--- src/rtl/rv32i_types.sv ---
// Shared RV32I out-of-order types: ROB tag width, multiply opcodes and the
// structs passed between dispatch, the multiply station and the CDB.
package rv32i_types;

  localparam int ROB_TAG_W = 4;

  typedef logic [ROB_TAG_W-1:0] rob_tag_t;

  typedef enum logic [1:0] {
    reg_mul   = 2'd0,
    reg_mulh  = 2'd1,
    reg_mulsu = 2'd2,
    reg_mulhu = 2'd3
  } mul_op_t;

  typedef enum logic [1:0] {
    IDLE    = 2'd0,
    BUSY    = 2'd1,
    RELEASE = 2'd2
  } issue_state_t;

  typedef struct packed {
    mul_op_t     operation;
    rob_tag_t    q1_tag;
    logic        q1_valid;
    logic [31:0] q1_data;
    rob_tag_t    q2_tag;
    logic        q2_valid;
    logic [31:0] q2_data;
    rob_tag_t    rob_dest;
  } rs_mul_dispatch_t;

  typedef struct packed {
    mul_op_t     operation;
    logic [31:0] q1_data;
    logic [31:0] q2_data;
    rob_tag_t    rob_dest;
  } rs_mul_output_t;

  typedef struct packed {
    rob_tag_t    rob_entry;
    logic [31:0] rd_data;
  } cdb_t;

endpackage

--- src/rtl/rs_priority_picker.sv ---
// Lowest-index-set-bit encoder; used for both free-slot and ready-slot selection.
module rs_priority_picker #(
  parameter int N     = 4,
  parameter int IDX_W = (N > 1) ? $clog2(N) : 1
) (
  input  logic [N-1:0]     req,
  output logic             found,
  output logic [IDX_W-1:0] idx
);

  // Scanning downward lets the lowest set bit be the last (winning) assignment.
  always_comb begin
    found = |req;
    idx   = '0;
    for (int i = N - 1; i >= 0; i--) begin
      if (req[i]) idx = IDX_W'(i);
    end
  end

endmodule

--- src/rtl/rs_mul_station.sv ---
// Multiply reservation station: holds dispatched multiplies, snoops the CDB for
// missing operands and issues one ready entry at a time to the multiplier.
module rs_mul_station
  import rv32i_types::*;
#(
  parameter int DEPTH = 4
) (
  input  logic             clk,
  input  logic             rst,
  input  logic             dispatch_valid,
  input  rs_mul_dispatch_t dispatch,
  output logic             rs_full,
  input  logic             cdb_valid,
  input  cdb_t             cdb,
  input  logic             mul_ready,
  input  logic             mul_done,
  output logic             mul_start,
  output rs_mul_output_t   mul_data
);

  localparam int IDX_W = $clog2(DEPTH);

  logic [DEPTH-1:0] valid;
  rs_mul_dispatch_t ent [DEPTH];
  logic [DEPTH-1:0] ready_vec;
  rs_mul_dispatch_t disp_in;

  issue_state_t     state, state_next;
  logic [IDX_W-1:0] issue_idx;

  logic             free_found, rdy_found;
  logic [IDX_W-1:0] free_idx, rdy_idx;
  logic             dispatch_fire, issue_latch, release_fire;

  assign rs_full       = &valid;
  assign dispatch_fire = dispatch_valid & ~rs_full & free_found;
  assign issue_latch   = (state == IDLE) & mul_ready & rdy_found;
  assign release_fire  = (state == BUSY) & mul_done;

  // The in-flight entry stays valid through BUSY, so it is masked out explicitly.
  always_comb begin
    ready_vec = '0;
    for (int i = 0; i < DEPTH; i++) begin
      ready_vec[i] = valid[i] & ent[i].q1_valid & ent[i].q2_valid
                     & ~((state != IDLE) && (issue_idx == IDX_W'(i)));
    end
  end

  rs_priority_picker #(.N(DEPTH)) u_free_pick (
    .req   (~valid),
    .found (free_found),
    .idx   (free_idx)
  );

  rs_priority_picker #(.N(DEPTH)) u_ready_pick (
    .req   (ready_vec),
    .found (rdy_found),
    .idx   (rdy_idx)
  );

  // Same-cycle CDB bypass so a dispatch never misses a broadcast it raced with.
  always_comb begin
    disp_in = dispatch;
    if (cdb_valid && !dispatch.q1_valid && dispatch.q1_tag == cdb.rob_entry) begin
      disp_in.q1_valid = 1'b1;
      disp_in.q1_data  = cdb.rd_data;
    end
    if (cdb_valid && !dispatch.q2_valid && dispatch.q2_tag == cdb.rob_entry) begin
      disp_in.q2_valid = 1'b1;
      disp_in.q2_data  = cdb.rd_data;
    end
  end

  always_comb begin
    state_next = state;
    case (state)
      IDLE:    if (issue_latch) state_next = BUSY;
      BUSY:    if (mul_done)    state_next = RELEASE;
      RELEASE: state_next = IDLE;
      default: state_next = IDLE;
    endcase
  end

  // Dispatch and release always target different slots, so both may land together.
  always_ff @(posedge clk or posedge rst) begin
    if (rst) begin
      state     <= IDLE;
      issue_idx <= '0;
      valid     <= '0;
    end else begin
      state <= state_next;
      if (issue_latch)   issue_idx <= rdy_idx;
      if (dispatch_fire) valid[free_idx] <= 1'b1;
      if (release_fire)  valid[issue_idx] <= 1'b0;
    end
  end

  always_ff @(posedge clk) begin
    for (int i = 0; i < DEPTH; i++) begin
      if (dispatch_fire && free_idx == IDX_W'(i)) begin
        ent[i] <= disp_in;
      end else if (valid[i] && cdb_valid) begin
        if (!ent[i].q1_valid && ent[i].q1_tag == cdb.rob_entry) begin
          ent[i].q1_valid <= 1'b1;
          ent[i].q1_data  <= cdb.rd_data;
        end
        if (!ent[i].q2_valid && ent[i].q2_tag == cdb.rob_entry) begin
          ent[i].q2_valid <= 1'b1;
          ent[i].q2_data  <= cdb.rd_data;
        end
      end
    end
  end

  always_comb begin
    mul_start = (state == BUSY);
    mul_data  = '0;
    if (state == BUSY) begin
      mul_data.operation = ent[issue_idx].operation;
      mul_data.q1_data   = ent[issue_idx].q1_data;
      mul_data.q2_data   = ent[issue_idx].q2_data;
      mul_data.rob_dest  = ent[issue_idx].rob_dest;
    end
  end

endmodule

--- config.mk ---
export PLATFORM = asap7
export DESIGN_NAME = rs_mul_station
export DESIGN_NICKNAME = d
export VERILOG_FILES = /design/src/rtl/rv32i_types.sv /design/src/rtl/rs_priority_picker.sv /design/src/rtl/rs_mul_station.sv
export SDC_FILE = /design/constraint.sdc
export NUM_CORES = 1
export LEC_CHECK = 0
export BUFFER_PORTS_ARGS = -buffer_cell BUFx4_ASAP7_75t_R
export CAP_MARGIN = 20
export CORE_MARGIN = 2
export CORE_UTILIZATION = 54
export CORNER = BC
export CTS_CLUSTER_DIAMETER = 50
export DETAILED_ROUTE_END_ITERATION = 16
export MAX_ROUTING_LAYER = M5
export PLACE_DENSITY = 0.81
export SYNTH_ARGS = -nofsm -noshare
export SYNTH_HDL_FRONTEND = slang
export SYNTH_SLANG_ARGS = --single-unit
--- constraint.sdc ---
# times in ps, capacitances in fF
create_clock -name clk -period 190 [get_ports clk]
set_input_delay 9.5 -clock clk [delete_from_list [all_inputs] [get_ports clk]]
set_output_delay 9.5 -clock clk [all_outputs]
set_load 1 [all_outputs]
==> results of run 1 <==
## power breakdown
group	switching (µW)	total, µW	internal (µW)
combinational	3700	8800	5110
clock	964	2080	1110
sequential	821	5760	4940
## sequential cells by signal (all words and copies together) (netlist names)
register / flops
valid: 4
state: 2
ent: 320
issue_idx: 2
## cell families after synthesis
logic type	synth area share (%)
AO/OA/AOI/OAI	34.3
buffers and inverters	10.6
flip-flops	40.8
AND/OR/NAND/NOR	11.4
XOR/XNOR	2.87
other	0.0185
## area by class of cell
class                           instances  area [µm²]  share of cell area, %
Tie cell                                8       0.350                  0.106
Timing Repair Buffer                  901        90.7                   27.5
Multi-Input combinational cell        951         118                   35.7
Clock buffer                           65        8.82                   2.67
Sequential cell                       328        96.3                   29.2
Tap cell                              152        4.43                   1.34
Inverter                              253        11.3                   3.42
Clock inverter                          1      0.0729                 0.0221
## cell usage after synthesis, drive strengths merged
library cell / instances
AOI211: 1
TIEHI: 1
BUF: 152
AO22: 1
OA22: 1
NAND2: 151
AO222: 160
AOI22: 10
OA21: 141
DFFASRHQN: 8
AND5: 3
AO221: 96
AOI21: 2
OR3: 6
OR2: 1
AND4: 16
XOR2: 32
INV: 253
AND3: 6
OA211: 141
OAI21: 1
AO32: 1
OR4: 2
AND2: 18
NOR2: 88
DFFHQN: 320
AO21: 65
XNOR2: 8
## layer usage
layer / wire (µm) / GRT usage (%) / vias up / share of wire, %
M5: 536 / 4.80 / 0 / 6.4
M2: 2300 / 30.9 / 11600 / 27
M7: 0 / - / - / 0
M4: 1600 / 5.20 / 446 / 19
M6: 0 / - / 0 / 0
M1: - / - / 7726 / -
M3: 3960 / 30.0 / 2733 / 47
## worst max-delay path by stage
stage / endpoint / slack [ps] / cells past startpoint
4_1_cts: mul_data[38] / -69 / 7
3_3_place_gp: ent[0][59]$_DFFE_PP_ / -14 / 7
5_1_grt: mul_data[4] / -81 / 7
3_5_place_dp: ent[3][17]$_DFFE_PP_ / -18 / 7
2_1_floorplan: ent[2][37]$_DFFE_PP_ / -6 / 6
6_report: mul_data[13] / -76 / 7
## timing repair
| item | in CTS | in global routing |
|---|---|---|
| pin swaps | 84 | 119 |
| setup buffers | 35 | 22 |
| gates cloned | 48 | 19 |
| hold endpoints to repair | 336 | 6 |
| hold buffers | 438 | 4 |
| setup endpoints to repair | 299 | 350 |
| gates resized for setup | 268 | 166 |
## worst max-delay path: stages, from the launching register on
cell,delay [ps]
DFFASRHQNx1,53
BUFx6f,24
INVx8,11
BUFx12f,15
NAND2x1,8
OA211x2,25
OA21x2,17
BUFx4,18
## metrics by stage
step | instance area, µm² | setup WS (ps) | setup TNS [ps] | power (µW) | hold slack, ps
2_1_floorplan | 237 | -5.94 | -579 | 11200 | 6.77
3_3_place_gp | 264 | -14.0 | -2327 | 12700 | 26.8
3_5_place_dp | 264 | -18.3 | -2669 | 12800 | 26.8
4_1_cts | 321 | -69.0 | -6624 | 15800 | 0.100
5_1_grt | 330 | -81.4 | -10948 | 17000 | 0.112
6_report | 330 | -76.3 | -10247 | 16600 | 2.61
==> metrics.csv, run 1 <==
stage,metric,value,unit
global_routing,grt total ovfl,0,
clock_tree,Clock Sinks,328,
final_layout,n_diodes,0,
floorplanning,Core ar.,428,µm²
status,status,finished with violations,
hold_path,hold path start,cdb[15],
synthesis,mean area per synthesized cell,0.140,µm²
sta,post-route clock period utilization,140,%
floorplanning,Cell Rows,76,
final_layout,Final Core Density,77.1,%
synthesis,mapped cell area,236,µm²
clock_tree,root buffer cell,BUFx4,
clock_tree,TritonCTS clock tree,built,
floorplanning,Die ar.,620,µm²
route,ANT nets after route,0,
hold_path,Hold Path Depth,5,
clock_tree,H-tree level count,2,
floorplanning,starting density of the core,55.2,%
placement,PortBufs,193,
setup_path,"Max FO, Critical Path",10,
route,WL/cell,3.16,µm
final_layout,area grow syn2layout,39.8,%
sta,max-slew violation count,0,
sta,final count of negative-setup-slack endpoints,354,
setup_path,Worst EP arrival,257,ps
clock_tree,Max clock buf depth,3,
synthesis,Yosys top cell by area,DFFHQNx1,
final_layout,"commonest non-fill, non-tap cell in the layout",BUFx2,
sta,RSZ-0062 raised after global routing,true,
sta,Max-slew headroom,76.5,%
route,via count,22500,
floorplanning,IO Pins,194,
sta,Hold Fails Final Rpt,0,
floorplanning,die height,24.9,µm
setup_path,R2R Setup Slk,-34,ps
placement,# placed instances,2041,
final_layout,nets@finish,2603,
placement,gp weighted congestion,0.651,
final_layout,layout cell share with drive strength beyond 1,60.8,%
placement,Final HPWL DP,4480,µm
setup_path,worst r2r src,valid[1]$_DFF_PP0_,
sta,final worst slack,-76.3,ps
global_routing,pin count of the biggest net entering global routing,47,
power_and_ir_drop,VDD IR max,19.7,mV
synthesis,Synth cell types,40,
final_layout,most frequent cells in the layout,"462 x BUFx2, 320 x DFFHQNx1, 247 x INVx1",
route,first-pass iteration count of the detailed router,4,
synthesis,Synth top area share,39.5,%
route,final wirelength,8400,µm
setup_path,required time at the worst-slack endpoint,181,ps
power_and_ir_drop,pwr dens,50500,nW/µm²
setup_path,CP Launch Type,flop,
synthesis,Synth Register Bits,328,
setup_path,Crit. End Element,output pin,
clock_tree,cts bufs inserted,38,
clock_tree,Clock Latency Late Sink,76,ps
setup_path,FF-to-FF End,ent[3][45]$_DFFE_PP_,
clock_tree,Clock Pin Slew Worst Setup and Hold Paths,13,ps
global_routing,vias in the first global route,20100,
route,DR iter-0 viols,852,
global_routing,Overall Global Routing Usage,18.9,%
status,failing checks,setup timing,
sta,Tmin final,266,ps
setup_path,r2r worst-path depth,9,
setup_path,Worst Setup SP,issue_idx[0]$_DFFE_PP0P_,
floorplanning,die extent in x,24.9,µm
final_layout,"non-filler cells, final",2659,
power_and_ir_drop,Pleak,0.227,µW
synthesis,top area cells in the synthesized netlist,"DFFHQNx1 40%, AO222x2 12%, OA211x2 7.0%, OA21x2 6.1%, AO221x1 5.9%",
synthesis,sequential area share after synthesis,40.8,%
setup_path,Crit Path Category,flop to output pin,
hold_path,Worst Hold End,ent[3][19]$_DFFE_PP_,
hold_path,Hold Crit Class,input port to flop,
synthesis,Ys Warns,1,
sta,Worst Clk Skew,5.95,ps
synthesis,Syn Inst Count,1685,
sta,Slew @ Worst Pin,75.3,ps
job,maxcap violations,0,
sta,FMAX,3.76,GHz
final_layout,Layout fillers,1610,
route,# DRC,0,
global_routing,first-pass GRT wire length,11500,µm
route,vias per cell,8.47,
(Power assumes the default switching activity.)
==> inputs of run 2 (changes only) <==
--- a/config.mk
+++ b/config.mk
@@ -8,12 +8,12 @@
 export BUFFER_PORTS_ARGS = -buffer_cell BUFx4_ASAP7_75t_R
 export CAP_MARGIN = 20
 export CORE_MARGIN = 2
-export CORE_UTILIZATION = 54
+export CORE_UTILIZATION = 55
 export CORNER = BC
 export CTS_CLUSTER_DIAMETER = 50
 export DETAILED_ROUTE_END_ITERATION = 16
 export MAX_ROUTING_LAYER = M5
-export PLACE_DENSITY = 0.81
+export PLACE_DENSITY = 0.79
 export SYNTH_ARGS = -nofsm -noshare
 export SYNTH_HDL_FRONTEND = slang
 export SYNTH_SLANG_ARGS = --single-unit
==> constraint.sdc (replaced) <==
# times in ps, capacitances in fF
create_clock -name clk -period 320 [get_ports clk]
set_input_delay 16 -clock clk [delete_from_list [all_inputs] [get_ports clk]]
set_output_delay 16 -clock clk [all_outputs]
set_load 1 [all_outputs]
==> run 2 against run 1 <==
Against the previous run: the flow still finishes with violations (setup timing); die area down 1.5%; clock skew down 0.39 ps; critical path type unchanged; sequential share of layout area up 3.1 points; global-route usage down 2.7 points; largest cell class unchanged; clock power down 33%; non-clock buffer count down 165.
==> metrics.csv, run 2 (synthesized netlist as in run 1, its figures left out) <==
stage,metric,value,unit,change
setup_path,"Largest stage delay, worst path",55,ps,was 53 ps
setup_path,Worst EP arrival,310,ps,was 257 ps
sta,Hold Fails Final Rpt,0,,unchanged
final_layout,design area,298,µm²,was 330 µm²
floorplanning,Die ar.,611,µm²,was 620 µm²
route,# DRC,0,,unchanged
clock_tree,Clock Sinks,328,,unchanged
final_layout,max FFs per register,320,,unchanged
final_layout,Reg with most FFs,ent,,unchanged
floorplanning,starting density of the core,55.7,%,was 55.2%
global_routing,first-pass GRT wire length,9880,µm,was 11500 µm
hold_path,hold path start,dispatch[36],,was cdb[15]
final_layout,top flop regs,"ent x320, valid x4",,unchanged
setup_path,required time at the worst-slack endpoint,304,ps,was 181 ps
route,routed wl M3,3310,µm,was 3960 µm
sta,Worst Clk Skew,5.56,ps,was 5.95 ps
floorplanning,IO Pins,194,,unchanged
setup_path,"delay-heaviest family, CP",compound AO/OA/AOI/OAI gates,,was buffers and inverters
clock_tree,Max clock buf depth,3,,unchanged
route,M4 routed WL,1090,µm,was 1600 µm
route,WL/cell,2.73,µm,was 3.16 µm
setup_path,CP max-delay cell,DFFASRHQNx1,,unchanged
sta,Max-slew headroom,39.3,%,was 76.5%
setup_path,Crit Path Category,flop to output pin,,unchanged
setup_path,"Max FO, Critical Path",110,,was 10
sta,final hold slack,3.96,ps,was 2.61 ps
sta,max-slew violation count,0,,unchanged
clock_tree,Clock Latency Late Sink,75,ps,was 76 ps
clock_tree,root buffer cell,BUFx4,,unchanged
placement,Final HPWL DP,3870,µm,was 4480 µm
hold_path,Hold Crit Class,input port to flop,,unchanged
route,via count,20400,,was 22500
final_layout,layout cell share with drive strength beyond 1,55.8,%,was 60.8%
floorplanning,Core ar.,423,µm²,was 428 µm²
global_routing,pin count of the biggest net entering global routing,220,,was 47
global_routing,vias in the first global route,18000,,was 20100
power_and_ir_drop,VDD IR max,12.5,mV,was 19.7 mV
clock_tree,cts bufs inserted,39,,was 38
placement,Place WS,55.9,ps,was -18.3 ps
power_and_ir_drop,Pwr Total,9330,µW,was 16600 µW
sta,FMAX,3.06,GHz,
final_layout,most frequent cells in the layout,"524 x BUFx2, 320 x DFFHQNx1, 249 x INVx1",,"was 462 x BUFx2, 320 x DFFHQNx1, 247 x INVx1"
route,final wirelength,6810,µm,was 8400 µm
power_and_ir_drop,Pleak,0.182,µW,was 0.227 µW
final_layout,area grow syn2layout,26.4,%,was 39.8%
sta,Slew @ Worst Pin,194,ps,was 75.3 ps
floorplanning,die extent in x,24.7,µm,was 24.9 µm
status,failing checks,setup timing,,unchanged
final_layout,nets@finish,2439,,was 2603
global_routing,Overall Global Routing Usage,16.3,%,was 18.9%
setup_path,Buf/Inv on CP,2,,was 4
setup_path,CP cell instances,BUFx24 > OA211x2 > OA21x2 > BUFx4,,was BUFx6f > INVx8 > BUFx12f > NAND2x1 > OA211x2 > OA21x2 > BUFx4
status,status,finished with violations,,unchanged
sta,Tmin final,326,ps,
sta,setup tns final,-71.4,ps,was -10247 ps
job,maxcap violations,0,,unchanged
route,first-pass iteration count of the detailed router,5,,was 4
global_routing,grt total ovfl,0,,unchanged
route,DR top layer,M5,,unchanged
setup_path,CP Launch Type,flop,,unchanged
floorplanning,die height,24.7,µm,was 24.9 µm
sta,final worst slack,-6.49,ps,was -76.3 ps
placement,PortBufs,193,,unchanged
placement,Placed Instance Area,250,µm²,was 264 µm²
route,vias per cell,8.18,,was 8.47
setup_path,Worst Setup SP,issue_idx[0]$_DFFE_PP0P_,,unchanged
final_layout,n_diodes,0,,unchanged
clock_tree,TritonCTS clock tree,built,,unchanged
sta,post-route clock period utilization,102,%,
floorplanning,Cell Rows,76,,unchanged
sta,final count of negative-setup-slack endpoints,17,,was 354
final_layout,"commonest non-fill, non-tap cell in the layout",BUFx2,,unchanged
setup_path,Crit. End Element,output pin,,unchanged
power_and_ir_drop,pwr dens,31300,nW/µm²,was 50500 nW/µm²
route,DRT M2 WL,2120,µm,was 2300 µm
route,DR iter-0 viols,695,,was 852
clock_tree,H-tree level count,2,,unchanged
setup_path,worst r2r src,valid[0]$_DFF_PP0_,,was valid[1]$_DFF_PP0_
placement,gp weighted congestion,0.661,,was 0.651
clock_tree,Clock Pin Slew Worst Setup and Hold Paths,11,ps,was 13 ps
route,ANT nets after route,0,,unchanged
-- run 2: cell types whose count changed in the layout (fill, tap and decap cells not counted), moves of 35 or more --
cell / change
BUFx6f: -162
BUFx4: +49
BUFx2: +62
BUFx12f: -35
BUFx3: -78
-- run 2: layout make-up --
cell class | instances | area, µm²
Tie cell | 8 | 0.350
Multi-Input combinational cell | 951 | 115
Tap cell | 152 | 4.43
Sequential cell | 328 | 96.3
Clock buffer | 69 | 10.6
Fill cell | 2063 | 125
Inverter | 253 | 11.1
Timing Repair Buffer | 736 | 60.6
-- run 2: path summary, 6_finish.rpt --
kind	cells after the start	endpoint	slack, ps
max in group asynchronous	7	issue_idx[1]$_DFFE_PP0P_	294
setup reg to reg	6	ent[1][17]$_DFFE_PP_	36
hold / removal	6	ent[1][36]$_DFFE_PP_	4
setup / recovery	4	mul_data[46]	-6
hold reg to reg	1	ent[3][73]$_DFFE_PP_	39
min in group asynchronous	7	valid[2]$_DFF_PP0_	10
-- run 2: timing repair --
action / 4_1_cts / 5_1_grt
gates resized for setup: 0 / 4
setup buffers: 0 / 1
hold buffers: 397 / 118
hold endpoints to repair: 336 / 186
endpoints found under the setup margin: 0 / 54
-- run 2: layer usage --
layer	up-vias	GRT usage, %
M1	7399	-
M2	10700	28.2
M3	2047	25.8
M4	245	3.09
M5	0	3.63
M6	0	-
M7	-	-
-- run 2: power breakdown --
part           internal [µW]  total, µW  switching [µW]  leakage (µW)
sequential              2930       3390             458        0.0511
combinational           2650       4540            1900         0.122
clock                    821       1400             580       0.00898
-- run 2: through the flow --
stage / instances / util (%)
after global routing: 2497 / 70.5
after global placement: 1911 / 59.0
final: 2497 / 70.5
after floorplan: 1692 / -
after CTS: 2377 / 68.3
after detailed placement: 1911 / 59.0
-- run 2: tightest hold or removal path: stages --
cell	delay [ps]
BUFx2	10
BUFx4	18
BUFx2	15
NOR2x1	7
BUFx2	14
AOI22x1	7
==> inputs of run 3 (changes only) <==
--- a/config.mk
+++ b/config.mk
@@ -5,15 +5,16 @@
 export SDC_FILE = /design/constraint.sdc
 export NUM_CORES = 1
 export LEC_CHECK = 0
-export BUFFER_PORTS_ARGS = -buffer_cell BUFx4_ASAP7_75t_R
 export CAP_MARGIN = 20
 export CORE_MARGIN = 2
 export CORE_UTILIZATION = 55
 export CORNER = BC
+export CTS_BUF_LIST = BUFx4_ASAP7_75t_R BUFx8_ASAP7_75t_R BUFx16f_ASAP7_75t_R
 export CTS_CLUSTER_DIAMETER = 50
 export DETAILED_ROUTE_END_ITERATION = 16
+export DONT_BUFFER_PORTS = 1
 export MAX_ROUTING_LAYER = M5
-export PLACE_DENSITY = 0.79
+export PLACE_DENSITY = 0.75
 export SYNTH_ARGS = -nofsm -noshare
 export SYNTH_HDL_FRONTEND = slang
 export SYNTH_SLANG_ARGS = --single-unit
==> constraint.sdc (replaced) <==
# times in ps, capacitances in fF
create_clock -name clk -period 405 [get_ports clk]
set_input_delay 20.25 -clock clk [delete_from_list [all_inputs] [get_ports clk]]
set_output_delay 20.25 -clock clk [all_outputs]
set_load 1 [all_outputs]
==> run 3 against run 2 <==
Against the previous run: the run now ends clean; via count increased by 0.11%; clock power fell by 26%; worst hold slack is essentially flat; first-iteration DRC count rose by 13%; non-clock buffer count grew 33; critical path depth up 1; sequential share of layout area rose by 0.60 points; worst setup slack improved by 76 ps; combinational power is 21% lower; final area decreased by 1.8%; critical path type unchanged; critical endpoint is now mul_data[18]; largest cell class unchanged.
==> metrics.csv, run 3 (synthesized netlist as in run 1, its figures left out) <==
stage,metric,value,unit,change
route,ANT nets after route,0,,unchanged
hold_path,Worst Hold End,ent[2][30]$_DFFE_PP_,,was ent[1][36]$_DFFE_PP_
sta,Hold Fails Final Rpt,0,,unchanged
setup_path,CP cell instances,INVx2 > BUFx3 > NAND2x1 > OA211x2 > OA21x2,,was BUFx24 > OA211x2 > OA21x2 > BUFx4
placement,Place WS,120,ps,was 55.9 ps
placement,Final HPWL DP,3760,µm,was 3870 µm
route,vias per cell,8.10,,was 8.18
clock_tree,H-tree level count,2,,unchanged
sta,post-route clock period utilization,82.8,%,
route,first-pass iteration count of the detailed router,5,,unchanged
placement,gp weighted congestion,0.648,,was 0.661
clock_tree,root buffer cell,BUFx4,,unchanged
hold_path,Hold Crit Class,input port to flop,,unchanged
final_layout,max FFs per register,320,,unchanged
final_layout,Reg with most FFs,ent,,unchanged
clock_tree,Clock Pin Slew Worst Setup and Hold Paths,12,ps,was 11 ps
final_layout,most frequent cells in the layout,"750 x BUFx2, 320 x DFFHQNx1, 249 x INVx1",,"was 524 x BUFx2, 320 x DFFHQNx1, 249 x INVx1"
route,WL/cell,2.75,µm,was 2.73 µm
floorplanning,die extent in x,24.7,µm,unchanged
clock_tree,Clock Latency Late Sink,76,ps,was 75 ps
final_layout,layout cell share with drive strength beyond 1,56.2,%,was 55.8%
route,final wirelength,6940,µm,was 6810 µm
power_and_ir_drop,VDD IR max,9.17,mV,was 12.5 mV
setup_path,r2r worst-path depth,7,,was 6
floorplanning,Cell Rows,76,,unchanged
setup_path,CP max-delay cell,DFFASRHQNx1,,unchanged
global_routing,Overall Global Routing Usage,15.7,%,was 16.3%
final_layout,area grow syn2layout,24.2,%,was 26.4%
setup_path,"Largest stage delay, worst path",53,ps,was 55 ps
clock_tree,post-CTS setup repair buffer count,0,,unchanged
setup_path,"Max FO, Critical Path",42,,was 110
route,# DRC,0,,unchanged
sta,final worst slack,69.5,ps,was -6.49 ps
route,DRT M2 WL,2170,µm,was 2120 µm
route,routed wl M3,3420,µm,was 3310 µm
setup_path,Worst EP arrival,315,ps,was 310 ps
job,maxcap violations,0,,unchanged
final_layout,top flop regs,"ent x320, valid x4",,unchanged
floorplanning,Die ar.,611,µm²,unchanged
setup_path,Worst Setup SP,issue_idx[0]$_DFFE_PP0P_,,unchanged
sta,max-slew violation count,0,,unchanged
clock_tree,cts bufs inserted,39,,unchanged
setup_path,CP Launch Type,flop,,unchanged
clock_tree,TritonCTS clock tree,built,,unchanged
floorplanning,starting density of the core,55.7,%,unchanged
global_routing,pin count of the biggest net entering global routing,122,,was 220
setup_path,Crit Path Category,flop to output pin,,unchanged
setup_path,FF-to-FF End,ent[2][20]$_DFFE_PP_,,was ent[1][17]$_DFFE_PP_
power_and_ir_drop,pwr dens,24900,nW/µm²,was 31300 nW/µm²
clock_tree,Max clock buf depth,3,,unchanged
sta,FMAX,2.98,GHz,
setup_path,required time at the worst-slack endpoint,385,ps,was 304 ps
clock_tree,Clock Sinks,328,,unchanged
route,M4 routed WL,1110,µm,was 1090 µm
setup_path,Crit. End Element,output pin,,unchanged
floorplanning,die height,24.7,µm,unchanged
route,via count,20400,,about the same
global_routing,first-pass GRT wire length,9430,µm,was 9880 µm
final_layout,"commonest non-fill, non-tap cell in the layout",BUFx2,,unchanged
sta,RSZ-0062 raised after global routing,false,,
sta,Max-slew headroom,33.6,%,was 39.3%
sta,Tmin final,336,ps,
sta,Worst Clk Skew,5.73,ps,was 5.56 ps
sta,Slew @ Worst Pin,212,ps,was 194 ps
global_routing,vias in the first global route,16600,,was 18000
floorplanning,Core ar.,423,µm²,unchanged
setup_path,R2R Setup Slk,96,ps,was 36 ps
power_and_ir_drop,Pleak,0.173,µW,was 0.182 µW
sta,final count of negative-setup-slack endpoints,0,,was 17
hold_path,hold path start,dispatch[30],,was dispatch[36]
sta,setup tns final,0,ps,was -71.4 ps
hold_path,Hold Path Depth,5,,was 6
floorplanning,IO Pins,194,,unchanged
global_routing,grt total ovfl,0,,unchanged
route,DR iter-0 viols,788,,was 695
setup_path,worst r2r src,valid[0]$_DFF_PP0_,,unchanged
status,status,"finished, final reports clean",,was finished with violations
placement,PortBufs,0,,was 193
final_layout,n_diodes,0,,unchanged
final_layout,nets@finish,2472,,was 2439
[run 3: changes by cell type in the layout (fill, tap and decap cells not counted), sizes merged]
cell / previous run / this run
BUF: 805 / 831
INV: 253 / 254
[run 3: final cells by class]
class / instances / area (µm²)
Multi-Input combinational cell: 951 / 115
Tap cell: 152 / 4.43
Tie cell: 8 / 0.350
Inverter: 253 / 11.1
Clock inverter: 1 / 0.0583
Fill cell: 2046 / 130
Clock buffer: 62 / 9.46
Timing Repair Buffer: 769 / 56.5
Sequential cell: 328 / 96.3
[run 3: through the flow]
| stage | area [µm²] | cells | power (µW) | util [%] | hold slack [ps] |
|---|---|---|---|---|---|
| after global placement | 229 | 1711 | 5440 | 54.0 | 18.3 |
| after floorplan | 236 | 1692 | 5260 | - | 17.5 |
| after global routing | 293 | 2524 | 7490 | 69.2 | -0.659 |
| after detailed placement | 229 | 1711 | 5480 | 54.0 | 18.4 |
| final | 293 | 2524 | 7290 | 69.2 | 3.95 |
| after CTS | 264 | 2131 | 6870 | 62.4 | -51.4 |
[run 3: report_power, final]
group          internal, µW  leakage [µW]  switching [µW]
clock network           587       0.00802             441
registers              2320        0.0511             362
logic                  2070         0.114            1520
total                  4980         0.173            2320
[run 3: timing repair]
| item | in CTS | in global routing |
|---|---|---|
| hold buffers | 357 | 393 |
| gates resized for setup | 0 | 0 |
| hold endpoints to repair | 336 | 271 |
[run 3: worst max-delay path by stage]
stage	cells past startpoint	endpoint
floorplan	7	ent[2][5]$_DFFE_PP_
global placement	4	ent[0][42]$_DFFE_PP_
detailed placement	4	ent[0][41]$_DFFE_PP_
CTS	5	mul_data[21]
global route	5	mul_data[15]
finish	5	mul_data[18]
[run 3: per-layer routing]
layer	share of wire (%)	up-vias	track usage (%)
M1	-	7463	-
M2	31	10800	26.9
M3	49	1964	24.6
M4	16	211	4.16
M5	3.4	0	2.94
M6	0	0	-
M7	0	-	-
[run 3: worst max-delay path, delay by kind of cell (launching register included)]
family | cells | cell delay, ps
flip-flops | 1 | 53
buffers and inverters | 2 | 87
AO/OA/AOI/OAI | 2 | 41
AND/OR/NAND/NOR | 1 | 27
